--- config.mk ---
export PLATFORM = ihp-sg13g2
export DESIGN_NAME = req_burst_reader
export DESIGN_NICKNAME = d
export VERILOG_FILES = /design/src/rtl/req_burst_reader.sv
export SDC_FILE = /design/constraint.sdc
export NUM_CORES = 1
export LEC_CHECK = 0
export BUFFER_PORTS_ARGS = -buffer_cell sg13g2_buf_4
export CAP_MARGIN = 20
export CORE_AREA = 35 35 356 359
export DETAILED_ROUTE_END_ITERATION = 8
export DIE_AREA = 0 0 391 394
export PLACE_DENSITY = 0.71
export SLEW_MARGIN = 10
export SYNTH_ARGS = -nofsm -noshare
export SYNTH_HDL_FRONTEND = slang
export SYNTH_SLANG_ARGS = --single-unit
--- constraint.sdc ---
create_clock -name clk -period 2.1 [get_ports clk]
set_input_delay 0.315 -clock clk [delete_from_list [all_inputs] [get_ports clk]]
set_output_delay 0.315 -clock clk [all_outputs]
set_load 0.02 [all_outputs]
--- src/rtl/req_burst_reader.sv ---
// req_burst_reader: bus initiator that fetches a block of 32-bit words in
// line-aligned read bursts and presents them on a first-word-fall-through
// valid/ready output stream.
module req_burst_reader #(
  parameter int unsigned BURST      = 4,
  parameter int unsigned FIFO_DEPTH = 16,
  parameter int unsigned COUNT_W    = 20
) (
  input  logic               clk,
  input  logic               rstn,
  input  logic               start,
  input  logic [31:0]        base_addr,
  input  logic [COUNT_W-1:0] word_count,
  input  logic               abort,
  output logic               busy,
  output logic               done,
  output logic               req_valid,
  input  logic               req_ready,
  output logic [31:0]        req_addr,
  output logic [2:0]         req_len,
  output logic [3:0]         req_mask,
  output logic               req_we,
  output logic               write_valid,
  input  logic               read_valid,
  input  logic [31:0]        read_data,
  output logic               read_ack,
  output logic               out_valid,
  output logic [31:0]        out_data,
  input  logic               out_ready
);

  localparam int unsigned AW = $clog2(FIFO_DEPTH);
  localparam int unsigned CW = AW + 1;

  typedef enum logic [2:0] {
    S_IDLE,
    S_WAIT_SPACE,
    S_REQ,
    S_DATA,
    S_DRAIN
  } state_t;

  state_t             r_state;
  state_t             w_next;
  logic [31:0]        r_addr;
  logic [COUNT_W-1:0] r_rem;
  logic               r_abort_pend;
  logic [3:0]         r_beat_cnt;
  logic               r_done;

  logic [31:0]        r_mem [FIFO_DEPTH];
  logic [AW-1:0]      r_wr_ptr;
  logic [AW-1:0]      r_rd_ptr;
  logic [CW-1:0]      r_count;

  logic [3:0]         w_off;
  logic [3:0]         w_room;
  logic [3:0]         w_beats;
  logic [CW-1:0]      w_free;
  logic               w_space_ok;
  logic               w_last_beat;
  logic               w_push;
  logic               w_pop;
  logic               w_flush;
  logic               w_start_ok;
  logic               w_unused;

  // Byte-lane bits of the base address carry no information for word fetches.
  assign w_unused = ^base_addr[1:0];

  // Burst sizing: stop at the end of the current BURST-word line or at the
  // end of the block, whichever comes first.
  assign w_off   = 4'(r_addr[31:2] % 30'(BURST));
  assign w_room  = 4'(BURST) - w_off;
  assign w_beats = (COUNT_W'(w_room) > r_rem) ? 4'(r_rem) : w_room;

  assign w_free      = CW'(FIFO_DEPTH) - r_count;
  assign w_space_ok  = (w_free >= CW'(w_beats));
  assign w_last_beat = read_valid && (r_beat_cnt == (w_beats - 4'd1));
  assign w_push      = (r_state == S_DATA) && read_valid;
  assign w_pop       = (r_count != '0) && out_ready;
  assign w_flush     = (r_state == S_DRAIN) && r_abort_pend;
  assign w_start_ok  = (r_state == S_IDLE) && start;

  // State register.
  always_ff @(posedge clk or negedge rstn) begin
    if (!rstn) r_state <= S_IDLE;
    else       r_state <= w_next;
  end

  // Next-state decode.
  always_comb begin
    w_next = r_state;
    case (r_state)
      S_IDLE: begin
        if (start && (word_count != '0)) w_next = S_WAIT_SPACE;
      end
      S_WAIT_SPACE: begin
        if (r_abort_pend)    w_next = S_DRAIN;
        else if (w_space_ok) w_next = S_REQ;
      end
      S_REQ: begin
        if (req_ready) w_next = S_DATA;
      end
      S_DATA: begin
        if (w_last_beat) begin
          if ((r_rem == COUNT_W'(w_beats)) || r_abort_pend) w_next = S_DRAIN;
          else                                               w_next = S_WAIT_SPACE;
        end
      end
      S_DRAIN: begin
        if (r_abort_pend || (r_count == '0)) w_next = S_IDLE;
      end
      default: w_next = S_IDLE;
    endcase
  end

  // Transfer bookkeeping: address, remaining words, beat count, abort, done.
  always_ff @(posedge clk or negedge rstn) begin
    if (!rstn) begin
      r_addr       <= '0;
      r_rem        <= '0;
      r_abort_pend <= 1'b0;
      r_beat_cnt   <= '0;
      r_done       <= 1'b0;
    end else begin
      r_done <= (w_start_ok && (word_count == '0)) ||
                ((r_state == S_DRAIN) && (w_next == S_IDLE));
      if (w_start_ok) begin
        r_addr       <= {base_addr[31:2], 2'b00};
        r_rem        <= word_count;
        r_abort_pend <= 1'b0;
      end else if (abort && (r_state != S_IDLE)) begin
        r_abort_pend <= 1'b1;
      end
      if (w_push) begin
        if (w_last_beat) begin
          r_beat_cnt <= '0;
          r_addr     <= r_addr + {26'd0, w_beats, 2'b00};
          r_rem      <= r_rem - COUNT_W'(w_beats);
        end else begin
          r_beat_cnt <= r_beat_cnt + 4'd1;
        end
      end
    end
  end

  // FIFO pointers and occupancy; an abort flush empties it in one cycle.
  always_ff @(posedge clk or negedge rstn) begin
    if (!rstn) begin
      r_wr_ptr <= '0;
      r_rd_ptr <= '0;
      r_count  <= '0;
    end else if (w_flush) begin
      r_wr_ptr <= '0;
      r_rd_ptr <= '0;
      r_count  <= '0;
    end else begin
      if (w_push) r_wr_ptr <= r_wr_ptr + 1'b1;
      if (w_pop)  r_rd_ptr <= r_rd_ptr + 1'b1;
      case ({w_push, w_pop})
        2'b10:   r_count <= r_count + 1'b1;
        2'b01:   r_count <= r_count - 1'b1;
        default: r_count <= r_count;
      endcase
    end
  end

  // FIFO storage; space for every beat was reserved before the request.
  always_ff @(posedge clk) begin
    if (w_push) r_mem[r_wr_ptr] <= read_data;
  end

  assign busy        = (r_state != S_IDLE);
  assign done        = r_done;
  assign req_valid   = (r_state == S_REQ);
  assign req_addr    = req_valid ? r_addr : '0;
  assign req_len     = req_valid ? 3'(w_beats - 4'd1) : '0;
  assign req_mask    = 4'hF;
  assign req_we      = 1'b0;
  assign write_valid = 1'b0;
  assign read_ack    = (r_state == S_DATA) && read_valid;
  assign out_valid   = (r_count != '0);
  // Empty FIFO shows zero data so the stream idles at a defined value.
  assign out_data    = out_valid ? r_mem[r_rd_ptr] : '0;

endmodule

==> out/metrics.cfg, run 1 <==
[timing]
worst_pin_slew_ns=0.465
clock_skew_ns=0.0116
slew_viol_final=0
max_freq_mhz=497
tns_ns=0
drv_fanout=1
hold_viol=0
setup_viol=0
max_slew_margin=0.815
min_period_over_period=0.959
period_needed_ns=2.01

[detailed_routing]
drtPass1Iterations=4
avgRoutedWirePerCell_um=34.2
wl_um=101000
drt_drc_violations_left=0
drtAntennaViolNets=0
vias=18400
routed_via_density=6.20
drt_iter0_drc=847

[power_and_ir_drop]
p_comb_frac=0.256
p_sw_frac=0.215
ir_worst_vdd_uv=9020
power_w=0.0423
powerDensity_nw_per_um2=672
power.internal_w=0.0332
power.share.clock=0.240
pwr-share-seq=0.504
p_leak_nw=2910
p_switching_w=0.00909

[die]
io_pins=169
die_w_um=391
rows=84
coreArea_um2=102000
fp.dieArea_um2=154000
die_height_um=394
start_util=0.510
nWellTaps=0

[global_routing]
use_metal2=0.206
antenna_found_initial=0
use_metal3=0.135
grt-ovfl-total=0
busiest_layer=Metal2
grt_util_metal4=0.00262
track_usage=0.0840
grt_pass1_vias=19600
grt_pass1_wl_um=151000
grt_max_degree=17

[cts]
numCtsBuffers=91
htreeDepth=4
clkSinkCount=586
cts_max_path_buffers=3
path_clk_slew_ns=0.03
insertion_delay_ns=0.34
holdBufCountCts=0
cts_tree=done
root_buffer=buf_16

[logic_synthesis]
ys_ff_latch=586
netlist_area_um2=52000
synth_top_area_cell=dfrbpq_1
yosysSeqAreaShare=0.553
yosys_warnings=1
synthTopCellsByArea=dfrbpq_1 (55%), mux2_1 (19%), mux4_1 (11%)
synth_top_area_frac=0.553
syn_avg_cell_area_um2=24.2
synth.distinct_cells=37
synth_cells=2143

[placement]
place_inst=2849
hpwlAfterDp_um=76000
place_congestion=0.505
port_buffers=160

[layout]
drive_gt1_frac=0.132
seq_area_um2=28700
multi_input_area_um2=20700
area_delta_synth_final_pct=21.1
nFillCells=4688
antenna_cells=0
fin_nets=3049
fin_cells=2963

[job]
maxCapViolCount=0

[status]
status=finished, violations left
violations=max-fanout violations

[setup_path]
cp_common_cell=buf_1
worst_path_max_delay_cell=dfrbpq_1
worstSetupPathType=flip-flop to flip-flop
cp-start-kind=flip-flop
cp.arrival_ns=2.22
slowest_delay_ns=0.21
path_cells=nor4_2 -> nand4_1 -> buf_1 -> nor3_2 -> buf_2 -> o21ai_1 -> a22oi_1 -> buf_1 -> and2_2 -> buf_8 -> buf_1 -> mux2_1 -> o21ai_1
cp_max_fo=6
critPathRequiredTime_ns=2.31
end_kind=flip-flop

[hold_path]
worstHoldPathType=input port to flip-flop

==> cells in the mapped netlist, drive strengths merged <==
master,instances
and2,73
nor3,20
o21ai,54
buf,273
a221oi,6
nor2b,9
mux4,149
or3,3
nand2,90
mux2,531
inv,42
a22oi,26
nand3,42
nand3b,12
or4,5
or2,8
tiehi,1
nor2,65
and4,6
xnor2,13
nor4,16
tielo,1
a21o,8
nand4,27
and3,1
a21oi,50
nand2b,19
dfrbpq,586
xor2,7
==> area by class of cell <==
cell class | instances | area share
Sequential cell | 586 | 0.456
Multi-Input combinational cell | 1240 | 0.328
Tie cell | 518 | 0.0597
Inverter | 42 | 0.00372
Timing Repair Buffer | 479 | 0.0813
Clock buffer | 98 | 0.0706
==> repair_timing <==
item	4_1_cts	5_1_grt
pin swaps	3	10
resized for setup	8	35
setup buffers	2	14
endpoints found under the setup margin	55	197
hold endpoints to repair	0	0
==> kinds of logic after synthesis <==
| logic type | share of synthesized area |
|---|---|
| and+or+nand+nor | 0.0689 |
| xor gates and xnor gates | 0.00559 |
| AOI/OAI and AO/OA | 0.0274 |
| buffers and inverters | 0.0506 |
| DFF | 0.553 |
| muxes | 0.295 |
| other | 0.000279 |
==> worst paths after layout <==
check / startpoint / to / depth (start not counted) / slack [ns]
max: r_rem[13] / r_rem[14] / 13 / 0.09
min: base_addr[16] / r_addr[16] / 3 / 0.15
max reg2reg: r_rem[13] / r_rem[14] / 13 / 0.09
min reg2reg: r_addr[0] / r_addr[0] / 1 / 0.27
max in group asynchronous: rstn / r_wr_ptr[1] / 3 / 1.33
min in group asynchronous: rstn / r_addr[16] / 1 / 0.18
==> registers in the layout, indices dropped and copies added (netlist names) <==
register,cells
r_rem,20
done,1
r_rd_ptr,4
r_state,3
r_mem,512
r_count,5
r_addr,32
r_abort_pend,1
r_wr_ptr,4
r_beat_cnt,4
==> worst max-delay path: cells and delay by family (launching register included) <==
family / cells / cell delay (ns)
buffers and inverters: 5 / 0.55
AOI/OAI and AO/OA: 3 / 0.32
and+or+nand+nor: 4 / 0.62
muxes: 1 / 0.19
DFF: 1 / 0.21
==> power by group through the flow <==
| stage | logic [W] | registers (W) | clock network [W] |
|---|---|---|---|
| after floorplan | 0.00858 | 0.0207 | 0 |
| after global placement | 0.0106 | 0.0213 | 0 |
| after detailed placement | 0.0108 | 0.0214 | 0 |
| after CTS | 0.0108 | 0.0213 | 0.0102 |
| after global routing | 0.0116 | 0.0216 | 0.0106 |
| final | 0.0108 | 0.0213 | 0.0102 |
==> metal layers <==
metal / part of all wire / wire length (µm) / up-vias
Metal2: 0.54 / 54400 / 8609
Metal3: 0.44 / 44600 / 346
Metal5: 0.00035 / 36 / -
Metal4: 0.024 / 2410 / 5
Metal1: - / - / 9420
==> stage by stage <==
step | worst slack, ns | instance area, µm² | hold slack, ns | utilization
6_report | 0.0870 | 62900 | 0.154 | 0.618
5_1_grt | -0.0218 | 62900 | 0.0889 | 0.618
4_1_cts | 0.000308 | 62700 | 0.0853 | 0.616
2_1_floorplan | 0.290 | 55700 | 0.253 | -
3_3_place_gp | 0.0457 | 58200 | 0.266 | 0.572
3_5_place_dp | 0.000281 | 58200 | 0.264 | 0.572
==> layout by cell type, fill, tap and decap left out, types with 27 or more instances in the layout <==
master,count
buf_16,98
dfrbpq_1,584
buf_1,208
mux2_1,531
buf_4,179
nor2_1,65
o21ai_1,54
a21oi_1,46
nand3_1,42
buf_2,80
nand2_1,89
nand4_1,27
inv_1,41
tiehi,516
mux4_1,149
and2_1,72
(Power assumes the default switching activity.)
==> inputs of run 2 (changes only) <==
- MAX_ROUTING_LAYER: not set -> Metal4
==> out/metrics.cfg, run 2 (synthesized netlist as in run 1, its figures left out) <==
[status]
status=finished, violations left
violations=max-fanout violations

[cts]
insertion_delay_ns=0.34  ; about the same
cts_tree=done
numCtsBuffers=91  ; unchanged
htreeDepth=4  ; unchanged
clkSinkCount=586  ; unchanged
holdBufCountCts=0  ; unchanged
cts_max_path_buffers=3  ; unchanged
root_buffer=buf_16
path_clk_slew_ns=0.03  ; about the same

[global_routing]
grt_max_degree=17  ; unchanged
grt_pass1_wl_um=152000  ; +0.42%
grt-ovfl-total=0  ; unchanged
antenna_found_initial=0  ; unchanged
track_usage=0.116  ; +0.0320
grt_pass1_vias=19700  ; +0.35%

[setup_path]
rrSetupSlack_ns=0.08  ; about the same
critPathRequiredTime_ns=2.30  ; about the same
r2r-end=r_rem[14]
critPathTopFamily=simple AND/OR/NAND/NOR gates
cp_max_fo=5  ; -1
worst_path_max_delay_cell=mux2_1
cp.arrival_ns=2.22  ; about the same
crit_buf_inv=3  ; -2
worstSetupPathType=flip-flop to flip-flop
path_cells=nor4_2 -> nand4_1 -> buf_1 -> nor4_2 -> mux2_1 -> nor2_1 -> and2_2 -> buf_8 -> buf_1 -> mux2_1 -> o21ai_1
slowest_delay_ns=0.22  ; about the same
cp-start-kind=flip-flop
end_kind=flip-flop
r2r_cells=11  ; -2
r2r_start=r_rem[13]
cp.depth=11  ; -2

[timing]
slew_viol_final=0  ; unchanged
period_needed_ns=2.02  ; +0.00791 ns
max_slew_margin=0.808  ; -0.00635
min_period_over_period=0.962  ; +0.00377
max_freq_mhz=495  ; -0.39%
hold_viol=0  ; unchanged
rsz0062_at_grt=yes
setup_viol=0  ; unchanged
clock_skew_ns=0.0117  ; +0.000105 ns
worst_pin_slew_ns=0.480  ; +0.0159 ns
drv_fanout=1  ; unchanged

[power_and_ir_drop]
ir_worst_vdd_uv=9290  ; +3.0%
powerDensity_nw_per_um2=672  ; about the same
p_leak_nw=2900  ; about the same
power_w=0.0423  ; about the same

[detailed_routing]
routed_via_density=6.16  ; -0.73%
drtAntennaViolNets=0  ; unchanged
wl_um=102000  ; +0.11%
avgRoutedWirePerCell_um=34.2  ; about the same
drt_drc_violations_left=0  ; unchanged
vias=18300  ; -0.53%
drt_iter0_drc=854  ; +0.83%
drtPass1Iterations=5  ; +1

[layout]
reg_top3=r_mem x512, r_addr x32, r_rem x20
antenna_cells=0  ; unchanged
regMostFlops=r_mem
stdcell_area_um2=63000  ; about the same
largest_reg_flops=512  ; unchanged
layout_common_cells=dfrbpq_1 (583), mux2_1 (531), tiehi (516)
area_delta_synth_final_pct=21.2  ; about the same
drive_gt1_frac=0.132  ; +0.000407
utilization=0.618  ; about the same
final_common_cell=dfrbpq_1
fin_nets=3055  ; +0.20%

[die]
coreArea_um2=102000  ; unchanged
die_w_um=391  ; unchanged
io_pins=169  ; unchanged
fp.dieArea_um2=154000  ; unchanged
rows=84  ; unchanged
nWellTaps=0  ; unchanged
die_height_um=394  ; unchanged
start_util=0.510  ; unchanged

[hold_path]
holdPathEnd=r_addr[16]
hold_depth=3  ; unchanged
hp-start=base_addr[16]
worstHoldPathType=input port to flip-flop

[placement]
port_buffers=160  ; unchanged
hpwlAfterDp_um=76000  ; unchanged
place_congestion=0.624  ; +24%
placed_area_um2=58200  ; unchanged

[job]
maxCapViolCount=0  ; unchanged

==> run 2: cell types whose count changed in the layout (fill, tap and decap cells not counted) <==
cell and change:
buf_1 +5, buf_2 +1, dfrbpq_1 -1, dfrbpq_2 +1, inv_2 +1, inv_4 -1, nand2_1 -1, nand2_2 +1
nor2b_1 +1, nor2b_2 -1
==> run 2: per-layer routing <==
layer   up-vias  routed length [µm]  track usage  part of all wire
Metal5        -                   0            -                 0
Metal1     9411                   -            -                 -
Metal3      323               44500        0.135              0.44
Metal2     8549               54600        0.205              0.54
Metal4        0                2470      0.00295             0.024
==> run 2: worst reg2reg max path: cells and delay by family, from the launching register on <==
| kind | cells | stage delay [ns] |
|---|---|---|
| AOI/OAI and AO/OA | 1 | 0.09 |
| buffers and inverters | 3 | 0.31 |
| DFF | 1 | 0.21 |
| muxes | 2 | 0.41 |
| and+or+nand+nor | 5 | 0.87 |
==> run 2: layout make-up <==
cell class,instances,area [µm²]
clock buffer,98,4450
fill,4690,38800
inverter,42,230
multi-input combinational,1240,20700
sequential,586,28700
tie,518,3760
timing repair buffer,485,5160
==> run 2: timing repair <==
item,CTS,global route
setup buffers,2,20
endpoints found under the setup margin,55,210
pin swaps,3,11
gates resized for setup,8,36
gates cloned,0,0
==> run 2: per-stage QoR <==
step | worst slack (ns) | TNS [ns] | cells | hold slack (ns)
detailed placement | 0.000281 | 0 | 2849 | 0.264
global route | -0.0387 | -0.379 | 2969 | 0.0929
floorplan | 0.290 | 0 | 2659 | 0.253
CTS | 0.000308 | 0 | 2949 | 0.0853
global placement | 0.0457 | 0 | 2849 | 0.266
finish | 0.0790 | 0 | 2969 | 0.156
==> run 2: worst max-delay path by stage <==
| stage | startpoint | end | slack, ns |
|---|---|---|---|
| floorplan | r_rd_ptr[2] | out_data[12] | 0.29 |
| global placement | r_state[1] | r_mem[11][7] | 0.05 |
| detailed placement | r_state[1] | r_mem[11][8] | 0.0003 |
| CTS | r_state[1] | r_mem[3][8] | 0.0003 |
| global route | r_rem[15] | r_addr[11] | -0.04 |
| finish | r_rem[13] | r_rem[14] | 0.08 |
==> run 2: power by group <==
group / switching (W) / internal, W / total (W)
logic: 0.00427 / 0.00658 / 0.0109
registers: 0.00145 / 0.0199 / 0.0213
clock network: 0.00338 / 0.00677 / 0.0102
==> inputs of run 3 (changes only) <==
- clock period: 2.1 -> 2.36 ns (I/O delays scaled with it)
==> out/metrics.cfg, run 3 (synthesized netlist as in run 1, its figures left out) <==
[timing]
min_period_over_period=0.937
max_freq_mhz=452
period_needed_ns=2.21
max_slew_margin=0.761  ; -0.0473
worst_pin_slew_ns=0.599  ; +0.119 ns
drv_fanout=1  ; unchanged
setup_viol=0  ; unchanged
slew_viol_final=0  ; unchanged
hold_viol=0  ; unchanged
tns_ns=0  ; unchanged
layout_setup_ws_ns=0.148  ; +0.0691 ns
clock_skew_ns=0.0253  ; +0.0136 ns

[cts]
clkSinkCount=586  ; unchanged
cts_max_path_buffers=3  ; unchanged
path_clk_slew_ns=0.02  ; about the same
numCtsBuffers=91  ; unchanged
cts_tree=done
insertion_delay_ns=0.35  ; about the same
htreeDepth=4  ; unchanged
root_buffer=buf_16

[die]
io_pins=169  ; unchanged
fp.dieArea_um2=154000  ; unchanged
die_height_um=394  ; unchanged
start_util=0.510  ; unchanged
nWellTaps=0  ; unchanged
coreArea_um2=102000  ; unchanged
rows=84  ; unchanged
die_w_um=391  ; unchanged

[layout]
layout_common_cells=dfrbpq_1 (586), mux2_1 (531), tiehi (516)
regMostFlops=r_mem
nFillCells=4718  ; +0.60%
reg_top3=r_mem x512, r_addr x32, r_rem x20
fin_nets=3025  ; -0.98%
multi_input_area_um2=20600  ; -0.22%
drive_gt1_frac=0.122  ; -0.00988
seq_area_um2=28700  ; about the same
fin_cells=2939  ; -1.0%
final_common_cell=dfrbpq_1
largest_reg_flops=512  ; unchanged
antenna_cells=0  ; unchanged
area_delta_synth_final_pct=20.5

[global_routing]
grt_pass1_wl_um=151000  ; -0.38%
grt_max_degree=17  ; unchanged
grt-ovfl-total=0  ; unchanged
antenna_found_initial=0  ; unchanged
grt_pass1_vias=19800  ; +0.54%
track_usage=0.115  ; -0.000566

[setup_path]
r2r_cells=10  ; -1
cp-start-kind=flip-flop
r2r-end=r_addr[16]
cp.depth=6  ; -5
crit_start=r_rd_ptr[0]
end_kind=output pin
critPathRequiredTime_ns=2.01  ; -0.29 ns
cp_max_fo=8  ; +3
endpoint=out_data[19]
critPathTopFamily=buffers and inverters
path_cells=buf_4 -> buf_1 -> mux4_1 -> mux4_1 -> and2_1 -> buf_4
worstSetupPathType=flip-flop to output pin
slowest_delay_ns=0.34  ; +0.12 ns
cp.arrival_ns=1.86  ; -0.36 ns
crit_buf_inv=3  ; unchanged
rrSetupSlack_ns=0.24  ; +0.16 ns
r2r_start=r_rem[1]
worst_path_max_delay_cell=mux4_1

[detailed_routing]
drtPass1Iterations=5  ; unchanged
drtAntennaViolNets=0  ; unchanged
dr.max_layer_used=Metal4
wl_metal4_um=1520  ; -38%
metal3_length_um=45000  ; +1.1%
routed_via_density=6.21  ; +0.78%
wl_um=101000  ; -0.73%
drt_iter0_drc=666  ; -22%
avgRoutedWirePerCell_um=34.3  ; +0.28%
routedLengthmetal2_um=54300  ; -0.52%
vias=18200  ; -0.24%
drt_drc_violations_left=0  ; unchanged

[power_and_ir_drop]
ir_worst_vdd_uv=12100  ; +30%
p_leak_nw=2920  ; +0.42%
power_w=0.0375  ; -11%
powerDensity_nw_per_um2=598  ; -11%

[job]
maxCapViolCount=0  ; unchanged

[placement]
port_buffers=160  ; unchanged
hpwlAfterDp_um=75800  ; -0.34%
place_inst=2837  ; -0.42%
place_congestion=0.629  ; +0.75%
place_ws_ns=0.275  ; +0.274 ns

[status]
violations=max-fanout violations
status=finished, violations left

[hold_path]
worstHoldPathType=input port to flip-flop

## run 3: cell count changes in the layout (fill, tap and decap cells not counted), moves of 2 or more
cell and change:
buf_8 -3, dfrbpq_1 +3, a21oi_2 -2, buf_4 +4
nand2_1 +2, dfrbpq_2 -3, nor4_2 -2, a21oi_1 +2
nand2_2 -2, nor4_1 +2, buf_1 -8, buf_2 -23
## run 3: area by class of cell
class | count | share of cell area
Clock buffer | 98 | 0.0710
Inverter | 42 | 0.00368
Multi-Input combinational cell | 1240 | 0.329
Sequential cell | 586 | 0.458
Tie cell | 518 | 0.0600
Timing Repair Buffer | 455 | 0.0780
## run 3: per-layer routing
metal | vias up | track usage
Metal1 | 9352 | -
Metal2 | 8598 | 0.204
Metal3 | 289 | 0.136
Metal4 | 0 | 0.000298
Metal5 | - | -
## run 3: timing repair
| item | in CTS | in global routing |
|---|---|---|
| setup buffers | 0 | 4 |
| setup endpoints to repair | 0 | 20 |
| gates resized for setup | 0 | 10 |
| hold buffers | 0 | 0 |
## run 3: power breakdown
group	switching, W	internal [W]
Combinational	0.00375	0.00576
Clock	0.00299	0.00602
Sequential	0.00129	0.0177
Total	0.00803	0.0295
## run 3: worst min path at each step
stage / from / end / cells past startpoint
after floorplan: r_addr[0] / r_addr[0] / 1
after global placement: r_addr[0] / r_addr[0] / 1
after detailed placement: r_addr[0] / r_addr[0] / 1
after CTS: base_addr[16] / r_addr[16] / 3
after global routing: read_data[22] / r_mem[14][22] / 2
final: base_addr[16] / r_addr[16] / 3
## run 3: worst register-to-register path: cells and delay by family, from the launching register on
kind | cells | stage delay (ns)
AND/OR/NAND/NOR | 4 | 0.73
AO/OA/AOI/OAI | 3 | 0.56
buffers and inverters | 2 | 0.33
flip-flops | 1 | 0.21
multiplexers | 1 | 0.17
## run 3: metrics by stage
step           utilization  area [µm²]  hold WS, ns
2_1_floorplan            -       55700        0.253
3_5_place_dp         0.571       58100        0.268
4_1_cts              0.615       62600        0.122
6_report             0.615       62600        0.198
3_3_place_gp         0.571       58100        0.265
5_1_grt              0.615       62600       0.0412
